<file path="config.mk">
export PLATFORM = ihp-sg13g2
export DESIGN_NAME = seller_multi_flat
export DESIGN_NICKNAME = d
export VERILOG_FILES = /design/src/rtl/seller_pkg.sv /design/src/rtl/seller_multi_if.sv /design/src/rtl/seller_price_sel.sv /design/src/rtl/seller_multi.sv /design/src/flat_wrapper.sv
export SDC_FILE = /design/constraint.sdc
export NUM_CORES = 1
export LEC_CHECK = 0
export ABC_AREA = 1
export BUFFER_PORTS_ARGS = -buffer_cell sg13g2_buf_2
export CORE_MARGIN = 22
export CORE_UTILIZATION = 40
export CTS_CLUSTER_SIZE = 4
export DETAILED_ROUTE_END_ITERATION = 10
export GPL_TIMING_DRIVEN = 0
export PLACE_DENSITY = 0.59
export SKIP_LAST_GASP = 1
export SLEW_MARGIN = 10
export SYNTH_ARGS = -nofsm -noshare
export SYNTH_HDL_FRONTEND = slang
export SYNTH_HIERARCHICAL = 1
export SYNTH_SLANG_ARGS = --single-unit
</file>
<file path="constraint.sdc">
create_clock -name clk -period 2.2 [get_ports clk]
set_clock_uncertainty 0.15 [all_clocks]
set_input_delay 0.22 -clock clk [delete_from_list [all_inputs] [get_ports clk]]
set_output_delay 0.22 -clock clk [all_outputs]
set_load 0.02 [all_outputs]
</file>
<file path="src/rtl/seller_pkg.sv">
// Shared types, coin unit constants and coin decoding for the multi-product seller.
package seller_pkg;

  typedef enum logic [1:0] {
    IDLE     = 2'd0,
    COLLECT  = 2'd1,
    DISPENSE = 2'd2
  } state_e;

  localparam logic [2:0] COIN_UNIT_HALF = 3'd1;
  localparam logic [2:0] COIN_UNIT_ONE  = 3'd2;
  localparam logic [2:0] COIN_UNIT_TWO  = 3'd4;

  typedef struct packed {
    logic       present;
    logic       legal;
    logic [2:0] units;
  } coin_dec_t;

  // A coin is legal only when exactly one denomination bit is set.
  function automatic coin_dec_t coin_decode(input logic [2:0] coin);
    coin_dec_t d;
    d.present = |coin;
    d.legal   = 1'b0;
    d.units   = 3'd0;
    case (coin)
      3'b001: begin d.legal = 1'b1; d.units = COIN_UNIT_HALF; end
      3'b010: begin d.legal = 1'b1; d.units = COIN_UNIT_ONE;  end
      3'b100: begin d.legal = 1'b1; d.units = COIN_UNIT_TWO;  end
      default: ;
    endcase
    return d;
  endfunction

endpackage

</file>
<file path="src/rtl/seller_multi_if.sv">
// Customer-side bus of the seller: coin/select/cancel in, dispense/refund/credit out.
interface seller_multi_if #(
  parameter int CRED_W = 4
);
  logic [2:0]        coin;
  logic              sel_vld;
  logic [2:0]        sel;
  logic              cancel;
  logic              out_vld;
  logic [2:0]        out_prod;
  logic [CRED_W-1:0] change;
  logic              refund_vld;
  logic              coin_rej;
  logic [CRED_W-1:0] credit;

  modport master (
    output coin, sel_vld, sel, cancel,
    input  out_vld, out_prod, change, refund_vld, coin_rej, credit
  );

  modport slave (
    input  coin, sel_vld, sel, cancel,
    output out_vld, out_prod, change, refund_vld, coin_rej, credit
  );
endinterface

</file>
<file path="src/rtl/seller_price_sel.sv">
// Combinational price lookup for the selected product plus range check of the index.
module seller_price_sel #(
  parameter int                        NPROD   = 2,
  parameter int                        PRICE_W = 4,
  parameter logic [NPROD*PRICE_W-1:0]  PRICES  = {4'd5, 4'd3}
) (
  input  logic [2:0]         sel,
  output logic [PRICE_W-1:0] price,
  output logic               in_range
);

  always_comb begin
    price    = '0;
    in_range = 1'b0;
    for (int i = 0; i < NPROD; i++) begin
      if (32'(sel) == i) begin
        price    = PRICES[i*PRICE_W +: PRICE_W];
        in_range = 1'b1;
      end
    end
  end

endmodule

</file>
<file path="src/rtl/seller_multi.sv">
// Multi-product vending seller: accumulates coins, dispenses with change.
// Optional refund on cancel is enabled by defining SELLER_CANCEL_EN.
module seller_multi
  import seller_pkg::*;
#(
  parameter int                       NPROD   = 2,
  parameter int                       PRICE_W = 4,
  parameter logic [NPROD*PRICE_W-1:0] PRICES  = {4'd5, 4'd3},
  parameter int                       CRED_W  = 4
) (
  input  logic           clk,
  input  logic           rst,
  seller_multi_if.slave  bus
);

  localparam int                CMP_W      = (CRED_W > PRICE_W) ? CRED_W : PRICE_W;
  localparam logic [CRED_W-1:0] CREDIT_MAX = '1;

  state_e            state_q, state_d;
  logic [CRED_W-1:0] credit_q, credit_d;
  logic [CRED_W-1:0] change_q, change_d;
  logic [2:0]        out_prod_q, out_prod_d;
  logic              out_vld_q, out_vld_d;
  logic              refund_vld_q, refund_vld_d;
  logic              coin_rej_q, coin_rej_d;

  logic [PRICE_W-1:0] price;
  logic               in_range;
  logic               cancel_req;
  coin_dec_t          cdec;
  logic [CRED_W:0]    sum;
  logic               coin_ok;
  logic [CRED_W-1:0]  credit_eff;
  logic               afford;

  seller_price_sel #(
    .NPROD   (NPROD),
    .PRICE_W (PRICE_W),
    .PRICES  (PRICES)
  ) u_price_sel (
    .sel      (bus.sel),
    .price    (price),
    .in_range (in_range)
  );

`ifdef SELLER_CANCEL_EN
  assign cancel_req = bus.cancel;
`else
  logic unused_cancel;
  assign unused_cancel = bus.cancel;
  assign cancel_req    = 1'b0;
`endif

  always_comb begin
    state_d      = state_q;
    credit_d     = credit_q;
    change_d     = '0;
    out_prod_d   = '0;
    out_vld_d    = 1'b0;
    refund_vld_d = 1'b0;
    coin_rej_d   = 1'b0;

    // Selection is judged against credit that already includes a same-cycle coin.
    cdec       = coin_decode(bus.coin);
    sum        = {1'b0, credit_q} + (CRED_W+1)'(cdec.units);
    coin_ok    = cdec.present && cdec.legal && (sum <= {1'b0, CREDIT_MAX});
    credit_eff = coin_ok ? sum[CRED_W-1:0] : credit_q;
    afford     = CMP_W'(credit_eff) >= CMP_W'(price);

    case (state_q)
      DISPENSE: begin
        coin_rej_d = cdec.present;
        credit_d   = '0;
        state_d    = IDLE;
      end
      default: begin
        if (cancel_req) begin
          refund_vld_d = 1'b1;
          change_d     = credit_q;
          coin_rej_d   = cdec.present;
          credit_d     = '0;
          state_d      = IDLE;
        end else begin
          coin_rej_d = cdec.present && !coin_ok;
          if (bus.sel_vld && in_range && afford) begin
            out_vld_d  = 1'b1;
            out_prod_d = bus.sel;
            change_d   = credit_eff - CRED_W'(price);
            credit_d   = '0;
            state_d    = DISPENSE;
          end else begin
            credit_d = credit_eff;
            state_d  = (credit_eff != '0) ? COLLECT : IDLE;
          end
        end
      end
    endcase
  end

  always_ff @(posedge clk or negedge rst) begin
    if (!rst) begin
      state_q      <= IDLE;
      credit_q     <= '0;
      change_q     <= '0;
      out_prod_q   <= '0;
      out_vld_q    <= 1'b0;
      refund_vld_q <= 1'b0;
      coin_rej_q   <= 1'b0;
    end else begin
      state_q      <= state_d;
      credit_q     <= credit_d;
      change_q     <= change_d;
      out_prod_q   <= out_prod_d;
      out_vld_q    <= out_vld_d;
      refund_vld_q <= refund_vld_d;
      coin_rej_q   <= coin_rej_d;
    end
  end

  assign bus.credit     = credit_q;
  assign bus.change     = change_q;
  assign bus.out_prod   = out_prod_q;
  assign bus.out_vld    = out_vld_q;
  assign bus.refund_vld = refund_vld_q;
  assign bus.coin_rej   = coin_rej_q;

endmodule
</file>
<file path="src/flat_wrapper.sv">
// flat-port wrapper written by rule: the top's interface ports become plain ports
module seller_multi_flat import seller_pkg::*;
#(
  parameter int                       NPROD   = 2,
  parameter int                       PRICE_W = 4,
  parameter logic [NPROD*PRICE_W-1:0] PRICES  = {4'd5, 4'd3},
  parameter int                       CRED_W  = 4
)
  (clk, rst, bus_coin, bus_sel_vld, bus_sel, bus_cancel, bus_out_vld, bus_out_prod, bus_change, bus_refund_vld, bus_coin_rej, bus_credit);
  seller_multi_if #(.CRED_W(CRED_W)) bus_i ();
  input  logic clk;
  input  logic rst;
  input wire logic [$bits(bus_i.coin)-1:0] bus_coin;
  input wire logic [$bits(bus_i.sel_vld)-1:0] bus_sel_vld;
  input wire logic [$bits(bus_i.sel)-1:0] bus_sel;
  input wire logic [$bits(bus_i.cancel)-1:0] bus_cancel;
  output wire logic [$bits(bus_i.out_vld)-1:0] bus_out_vld;
  output wire logic [$bits(bus_i.out_prod)-1:0] bus_out_prod;
  output wire logic [$bits(bus_i.change)-1:0] bus_change;
  output wire logic [$bits(bus_i.refund_vld)-1:0] bus_refund_vld;
  output wire logic [$bits(bus_i.coin_rej)-1:0] bus_coin_rej;
  output wire logic [$bits(bus_i.credit)-1:0] bus_credit;
  assign bus_i.coin = bus_coin;
  assign bus_i.sel_vld = bus_sel_vld;
  assign bus_i.sel = bus_sel;
  assign bus_i.cancel = bus_cancel;
  assign bus_out_vld = bus_i.out_vld;
  assign bus_out_prod = bus_i.out_prod;
  assign bus_change = bus_i.change;
  assign bus_refund_vld = bus_i.refund_vld;
  assign bus_coin_rej = bus_i.coin_rej;
  assign bus_credit = bus_i.credit;
  seller_multi #(.NPROD(NPROD), .PRICE_W(PRICE_W), .PRICES(PRICES), .CRED_W(CRED_W)) u_core (.clk(clk), .rst(rst), .bus(bus_i));
endmodule
</file>
==> results of run 1 <==
-- state kept, by name, summed over array words and instances (netlist names) --
| name | count |
|---|---|
| u_core/bus.change | 4 |
| u_core/bus.coin_rej | 1 |
| u_core/bus.credit | 4 |
| u_core/bus.out_prod | 3 |
| u_core/bus.out_vld | 1 |
| u_core/state_q | 1 |
-- final cells by class --
type	count	area [µm²]
Buffer	4	36.29
Clock buffer	3	27.22
Fill cell	257	1987
Inverter	20	116.1
Multi-Input combinational cell	76	789.3
Sequential cell	14	685.8
Tie cell	2	14.52
Timing Repair Buffer	23	205.0
-- synth_stat cells, drive strengths merged --
library cell | number | area, µm²
nand2 | 23 | 199.6
inv | 20 | 116.1
dfrbpq | 14 | 685.8
nor2 | 11 | 105.2
nor2b | 10 | 112.5
nand3 | 9 | 81.65
nor3 | 9 | 103.4
xnor2 | 6 | 87.09
buf | 4 | 36.29
o21ai | 2 | 18.14
tielo | 2 | 14.52
xor2 | 2 | 29.03
a21oi | 1 | 14.52
a22oi | 1 | 10.85
nand2b | 1 | 14.52
nand3b | 1 | 12.70
-- cells by family after synthesis --
logic type             count (synthesis)  synth area share
buffers and inverters                 24           0.09282
AND/OR/NAND/NOR                       64            0.3834
other                                  2          0.008840
AO/OA/AOI/OAI                          4           0.02650
XOR/XNOR                               8           0.07072
flip-flops                            14            0.4177
-- per-layer routing --
metal | vias to the layer above | GRT usage | routed length, µm
Metal1 | 411 | - | -
Metal2 | 277 | 0.08970 | 1615
Metal3 | 0 | 0.05184 | 1094
Metal4 | 0 | 0 | 0
Metal5 | - | 0 | 0
-- through the flow --
| stage | util | setup WS, ps | hold WS (ps) | total power (W) | cells |
|---|---|---|---|---|---|
| floorplan | - | 564.0 | 167.0 | 0.0007067 | 116 |
| global route | 0.4854 | 225.9 | 47.48 | 0.0009231 | 142 |
| global placement | 0.4746 | 320.6 | 262.2 | 0.0007902 | 137 |
| detailed placement | 0.4784 | 271.3 | 260.4 | 0.0008008 | 139 |
| finish | 0.4854 | 432.6 | 66.77 | 0.0008633 | 142 |
| CTS | 0.4854 | 428.6 | 57.38 | 0.0008737 | 142 |
-- worst paths after layout --
check                                      from                endpoint  slack (ps)
max                        u_core/bus.credit[0]    u_core/bus.change[0]         430
min                                  bus_sel[0]  u_core/bus.out_prod[0]          70
max reg2reg                u_core/bus.credit[0]    u_core/bus.change[0]         430
min reg2reg                   u_core/state_q[0]    u_core/bus.credit[3]         290
max in group asynchronous                   rst     u_core/bus.coin_rej        1340
min in group asynchronous                   rst  u_core/bus.out_prod[1]         270
-- power by group through the flow --
stage	registers (W)	clock network (W)	logic, W
final	0.000437	0.0000763	0.000350
after global routing	0.000444	0.0000873	0.000392
after CTS	0.000438	0.0000801	0.000356
after detailed placement	0.000446	0	0.000355
after global placement	0.000446	0	0.000344
after floorplan	0.000473	0	0.000234
==> reports/metrics.csv, run 1 <==
metric;value;unit
Tmin final;1767;ps
Longest Clk Path Bufs;2;
initial antenna violation count;0;
status;finished clean;
endpoints failing setup;0;
remaining antenna violation count after routing;0;
Sw Share;0.3147;
crit-path most repeated cell;nand2_2;
Clk pin slew, worst setup/hold paths;80;ps
Mapped Avg Cell Area;14.16;µm²
post-synthesis cell type count;22;
first-pass GRT wire length;4543;µm
Hold Vio Cnt, Final;0;
I/O pin count;24;
Power Density;460.6;nW/µm²
power share of the clock group;0.088;
1st-iter DRT viols;32;
crit-path cells;nand3_1 -> o21ai_1 -> nand2_1 -> nand2_2 -> nand2_2 -> nand2_2 -> nand2b_2 -> nand2_2 -> nand2_2 -> nand2_2 -> inv_2 -> o21ai_1 -> nand2_1 -> nand2_1 -> nand3_1 -> buf_4 -> nor2_2;
maximum vdd drop;2.944;mV
post-synthesis sequential area ratio;0.4177;
fin crit share;0.8034;
vias in the first global route;748;
critical path depth;17;
Slew HR;0.9027;
tap cell count;0;
antenna cell count;0;
share of post-route cells with drive strength above 1;0.3944;
Rows;16;
max-fanout violation count;0;
chip height;108.1;µm
R2R cell count;17;
WL final;2710;µm
Initial Utilization;0.4253;
postcts setup bufs;0;
cell area after layout;1874;µm²
Slowest cell on crit path;dfrbpq_1;
CP endpoint kind;flop;
Core ar.;3861;µm²
CTS tree;done;
routed via count;688;
cell-internal power;0.0005914;W
post-CTS sizing;0;
WL/cell;19.08;µm
largest net degree at the start of global routing;9;
nets@finish;154;
Worst Tran Pin Value;243.9;ps
critical path arrival;1670;ps
max-cap violations;0;
Worst path top cell family by delay;simple AND/OR/NAND/NOR gates;
Syn Inst Count;116;
All-Layer GR Usage;0.03414;
final count of pins violating max slew;0;
drt first pass iters;3;
startpoint types;flop;
CTS H-tree depth;1;
Area growth syn-to-layout;14.14;%
critical path class;reg2reg;
Skew-Pair Late Insertion Delay;180;ps
#FFs+latches synth;14;
commonest non-fill, non-tap cell in the layout;buf_2;
Mapped Area;1642;µm²
syn_nets;126;
CP Buf/Inv Count;2;
gpl congestion;0.4826;
hold crit path type;in2reg;
IO buf count;21;
most frequent cells in the layout;buf_2 (24), inv_1 (16), nand2_1 (14), dfrbpq_1 (14);
Req. time, crit path;2110;ps
yosys synthesis warning count;5;
worst hold path depth;2;
P_sw;0.0002717;W
remaining global-route overflow;0;
sequential power share;0.506;
die width;108.1;µm
# hold bufs at CTS;0;
power share of the combinational group;0.405;
RSZ-0062 raised after global routing;no;
CTS Buf Count;3;
vias per std cell;4.845;
DRC viols;0;
setup_tns;0;ps
die footprint;11680;µm²
Root Driver;buf_2;
P_leak;128.8;nW
clock sinks;14;
DP Area;1847;µm²
HPWL Detailed;2382;µm
CP peak stage delay;220;ps
f_max;565.8;MHz
CP max FO;8;
No activity file was read; power rests on OpenSTA's default activity.
==> run 2, diff against run 1 <==
- PLACE_DENSITY: 0.59 -> 0.62
- clock period: 2.2 -> 1.6 ns (I/O delays scaled with it)
==> run 2 against run 1 <==
The run now ends with setup timing unresolved. Combinational power grew 71%. Setup slack lost 590 ps. Routed wire length grew 16%. Die area is the same. Largest power group unchanged. Critical path type unchanged. Critical endpoint is now u_core/state_q[0]. Utilization grew 5.9 points. Final area grew 12%. Clock power grew 51%.
==> reports/metrics.csv, run 2 (synthesis gave the netlist of run 1 again) <==
metric;value;unit;change
CP peak stage delay;210;ps;about the same
final count of pins violating max slew;0;;unchanged
Root Driver;buf_2;;
drt first pass iters;4;;+1
endpoints failing setup;13;;+13
final core area utilization;0.5446;;+0.05921
1st-iter DRT viols;57;;+78%
critical path arrival;1650;ps;-20 ps
Final Worst Setup Slack;-154.6;ps;-587.1 ps
die width;108.1;µm;unchanged
Rows;16;;unchanged
initial antenna violation count;0;;unchanged
share of post-route cells with drive strength above 1;0.3916;;-0.002800
max-fanout violation count;0;;unchanged
I/O pin count;24;;unchanged
Longest Clk Path Bufs;2;;unchanged
remaining antenna violation count after routing;0;;unchanged
Slew HR;0.8573;;-0.04538
gpl congestion;0.4868;;+0.87%
pre-CTS WS;-314.5;ps;-585.8 ps
largest net degree at the start of global routing;9;;unchanged
CTS H-tree depth;1;;unchanged
hold crit path type;in2reg;;
Overall Power;0.001320;W;+53%
RSZ-0062 raised after global routing;yes;;
Crit Reg-Reg Endpoint;u_core/state_q[0];;
HPWL Detailed;2438;µm;+2.4%
WL/cell;19.00;µm;-0.44%
Slowest cell on crit path;dfrbpq_2;;
clock sinks;14;;unchanged
CTS tree;done;;
max-cap violations;0;;unchanged
Power Density;627.5;nW/µm²;+36%
Area growth syn-to-layout;28.07;%;
worst hold path depth;2;;unchanged
Metal4 WL;35;µm;+35 µm
maximum vdd drop;3.366;mV;+14%
status;complete, but fails checks;;
tap cell count;0;;unchanged
vias per std cell;4.892;;+0.96%
first-pass GRT wire length;5176;µm;+14%
r2r setup slk;-150;ps;-590 ps
Initial Utilization;0.4253;;unchanged
Hold Vio Cnt, Final;0;;unchanged
chip height;108.1;µm;unchanged
critical path class;reg2reg;;
WL final;3154;µm;+16%
nets@finish;177;;+15%
Tmin final;1755;ps;-12.85 ps
R2R cell count;17;;unchanged
Metal3 WL;1088;µm;-0.55%
violated checks;setup timing;;
die footprint;11680;µm²;unchanged
Skew-Pair Late Insertion Delay;170;ps;about the same
startpoint types;flop;;
worst hold start;bus_sel[0];;
fin crit share;1.097;;+0.2932
P_leak;118.1;nW;-8.3%
Hold Crit Endpoint;u_core/bus.out_prod[0];;
remaining global-route overflow;0;;unchanged
routed via count;812;;+18%
worst-case hold slack;14.57;ps;-52.20 ps
f_max;569.9;MHz;+0.73%
vias in the first global route;807;;+7.9%
CP endpoint kind;flop;;
Clk pin slew, worst setup/hold paths;80;ps;about the same
CTS Buf Count;3;;unchanged
IO buf count;21;;unchanged
Worst Tran Pin Value;357.7;ps;+113.8 ps
All-Layer GR Usage;0.03855;;+0.004408
wl on Metal2;2029;µm;+26%
crit-path cells;nand3_1 -> o21ai_1 -> nand2_1 -> nand2_2 -> nand2_2 -> buf_1 -> nand2_1 -> nand2_1 -> nand2_2 -> nand2_2 -> a21oi_2 -> nor2b_2 -> nor2b_2 -> nor2b_1 -> nor2b_2 -> nor2b_2 -> nor3_2;;
Req. time, crit path;1500;ps;-610 ps
antenna cell count;0;;unchanged
most frequent cells in the layout;buf_1 (29), buf_2 (24), inv_1 (15);;
Core ar.;3861;µm²;unchanged
DRC viols;0;;unchanged
CP max FO;6;;-2
reg2reg start;u_core/bus.credit[0];;
# hold bufs at CTS;0;;unchanged
commonest non-fill, non-tap cell in the layout;buf_1;;
==> run 2: how the worst max path moves through the flow <==
stage | from | to
2_1_floorplan | u_core/bus.credit[1] | u_core/bus.change[0]
3_3_place_gp | bus_coin[1] | u_core/bus.change[1]
3_5_place_dp | bus_coin[0] | u_core/state_q[0]
4_1_cts | u_core/bus.credit[0] | u_core/bus.out_prod[1]
5_1_grt | u_core/bus.credit[0] | u_core/state_q[0]
6_report | u_core/bus.credit[0] | u_core/state_q[0]
==> run 2: area by class of cell <==
type                       instances  area, µm²
inverter                          20      121.6
fill                             235       1758
tie                                2      14.52
buffer                             4      45.36
sequential                        14      689.5
multi-input combinational         76      825.6
timing repair buffer              46      372.0
clock buffer                       4      34.47
==> run 2: report_power, final <==
part	internal, W	switching, W	total, W
logic	0.000277	0.000320	0.000598
registers	0.000574	0.0000334	0.000607
clock network	0.0000448	0.0000702	0.000115
total	0.000896	0.000424	0.00132
==> run 2: per-layer routing <==
metal,track usage,up-vias,share of wire
Metal1,-,462,-
Metal2,0.1143,334,0.64
Metal3,0.04885,16,0.34
Metal4,0,0,0.011
Metal5,0,-,0
==> run 2: timing repair <==
action / in CTS / in global routing
cloned: 0 / 0
pin swaps: 6 / 7
setup endpoints to repair: 13 / 13
setup buffers: 19 / 5
resized for setup: 5 / 5
==> run 2: stage by stage <==
step	TNS, ps	std cells	area (µm²)
floorplan	0	116	1644
global placement	-2538	137	1834
detailed placement	-3642	139	1849
CTS	-1332	162	2050
global route	-4150	166	2103
finish	-1768	166	2103
==> run 2: critical path, delay by kind of cell, from the launching register on <==
family | cells | cell delay (ps)
compound gates | 2 | 250
flops | 1 | 210
simple gates | 14 | 940
buf+inv | 1 | 90
==> run 3, diff against run 2 <==
- MAX_ROUTING_LAYER: not set -> Metal4
- PLACE_DENSITY: 0.62 -> 0.59
- clock period: 1.6 -> 1.8 ns (I/O delays scaled with it)
==> run 3 against run 2 <==
Highest routed layer unchanged. Setup slack improved by 220 ps. Clock-buffer cell count shrank 1. The run now ends clean. Clock power down 18%.
==> reports/metrics.csv, run 3 (synthesis gave the netlist of run 1 again) <==
metric;value;unit;change
Rows;16;;unchanged
max-fanout violation count;0;;unchanged
Layout Cells excl Fill;152;;-8.4%
worst-case hold slack;26.54;ps;+11.97 ps
Clk pin slew, worst setup/hold paths;80;ps;about the same
Longest Clk Path Bufs;2;;unchanged
tap cell count;0;;unchanged
Hold Vio Cnt, Final;0;;unchanged
Metal4 WL;16;µm;-54%
first-pass GRT wire length;4536;µm;-12%
max-cap violations;0;;unchanged
Skew-Pair Late Insertion Delay;180;ps;about the same
Initial Utilization;0.4253;;unchanged
WL/cell;18.76;µm;-1.3%
remaining antenna violation count after routing;0;;unchanged
critical path class;reg2reg;;
nets@finish;164;;-7.3%
commonest non-fill, non-tap cell in the layout;buf_2;;
Slowest cell on crit path;dfrbpq_2;;
f_max;575.3;MHz;+0.94%
DRC viols;0;;unchanged
Slew HR;0.8907;;+0.03339
CTS H-tree depth;1;;unchanged
drt first pass iters;3;;-1
endpoints failing setup;0;;-13
Root Driver;buf_2;;
Req. time, crit path;1690;ps;+190 ps
CTS Buf Count;3;;unchanged
CTS tree;done;;
most frequent cells in the layout;buf_2 (24), buf_1 (15), inv_1 (15);;
initial antenna violation count;0;;unchanged
vias per std cell;4.822;;-1.4%
pre-CTS WS;-88.74;ps;+225.8 ps
Overall Power;0.001098;W;-17%
crit-path cells;nand3_1 -> o21ai_1 -> nand2_1 -> nand2_2 -> nand2_2 -> buf_1 -> nand3_1 -> nand3_1 -> a21oi_2 -> nor2b_2 -> nor2b_2 -> nor2b_1 -> nor2b_2 -> nor2b_2 -> nor3_1;;
I/O pin count;24;;unchanged
clock sinks;14;;unchanged
IO buf count;21;;unchanged
gpl congestion;0.5932;;+22%
fin crit share;0.9657;;-0.1309
hold crit path type;in2reg;;
die footprint;11680;µm²;unchanged
P_leak;124.3;nW;+5.3%
RSZ-0062 raised after global routing;yes;;
remaining global-route overflow;0;;unchanged
Area growth syn-to-layout;19.56;%;
HPWL Detailed;2382;µm;-2.3%
crit-path most repeated cell;nor2b_2;;
# hold bufs at CTS;0;;unchanged
WL final;2851;µm;-9.6%
Power Density;559.4;nW/µm²;-11%
wl on Metal2;1717;µm;-15%
1st-iter DRT viols;27;;-53%
Worst Tran Pin Value;274.0;ps;-83.72 ps
largest net degree at the start of global routing;9;;unchanged
final count of pins violating max slew;0;;unchanged
antenna cell count;0;;unchanged
cell count after placement;139;;unchanged
All-Layer GR Usage;0.04767;;+0.009117
maximum vdd drop;3.518;mV;+4.5%
die width;108.1;µm;unchanged
Tmin final;1738;ps;-16.26 ps
status;finished clean;;
Final Worst Setup Slack;61.68;ps;+216.3 ps
critical path arrival;1630;ps;-20 ps
CP endpoint kind;flop;;
CP peak stage delay;210;ps;about the same
startpoint types;flop;;
vias in the first global route;750;;-7.1%
Core ar.;3861;µm²;unchanged
chip height;108.1;µm;unchanged
Metal3 WL;1116;µm;+2.6%
share of post-route cells with drive strength above 1;0.4013;;+0.009750
routed via count;733;;-9.7%
CP max FO;6;;unchanged
-- run 3: path summary, 6_finish.rpt --
path                                 startpoint                endpoint  slack [ps]  cells past startpoint
setup / recovery           u_core/bus.credit[0]       u_core/state_q[0]          60                     15
hold / removal                       bus_sel[0]  u_core/bus.out_prod[0]          30                      2
setup reg to reg           u_core/bus.credit[0]       u_core/state_q[0]          60                     15
hold reg to reg            u_core/bus.credit[3]    u_core/bus.credit[3]         290                      2
max in group asynchronous                   rst     u_core/bus.coin_rej         980                      3
min in group asynchronous                   rst  u_core/bus.out_prod[1]         230                      2
-- run 3: per-stage QoR --
stage | util | TNS [ps] | cell area (µm²)
after floorplan | - | 0 | 1642
after global placement | 0.4746 | -419.1 | 1833
after detailed placement | 0.4784 | -1050 | 1847
after CTS | 0.4854 | 0 | 1874
after global routing | 0.5085 | -1239 | 1963
final | 0.5085 | 0 | 1963
-- run 3: layout make-up --
cell class                 instances  area, µm²
timing repair buffer              33      277.6
inverter                          20      117.9
clock buffer                       3      27.22
buffer                             4      36.29
tie                                2      14.52
sequential                        14      689.5
multi-input combinational         76      800.2
fill                             252       1898
-- run 3: repair_timing --
item	4_1_cts	5_1_grt
gates resized for setup	0	5
endpoints found under the setup margin	0	13
setup buffers	0	10
-- run 3: per-layer routing --
metal / part of all wire / track usage
Metal3: 0.39 / 0.05184
Metal4: 0.0056 / 0
Metal2: 0.60 / 0.08970
Metal5: 0 / -
-- run 3: power breakdown --
group	total, W	internal (W)	switching [W]
sequential	0.000537	0.000510	0.0000269
clock	0.0000939	0.0000336	0.0000602
combinational	0.000467	0.000207	0.000260
-- run 3: critical path: cells and delay by family, from the launching register on --
kind                   cells  cell delay [ps]
and+or+nand+nor           12              890
AOI/OAI and AO/OA          2              270
DFF                        1              210
buffers and inverters      1               90
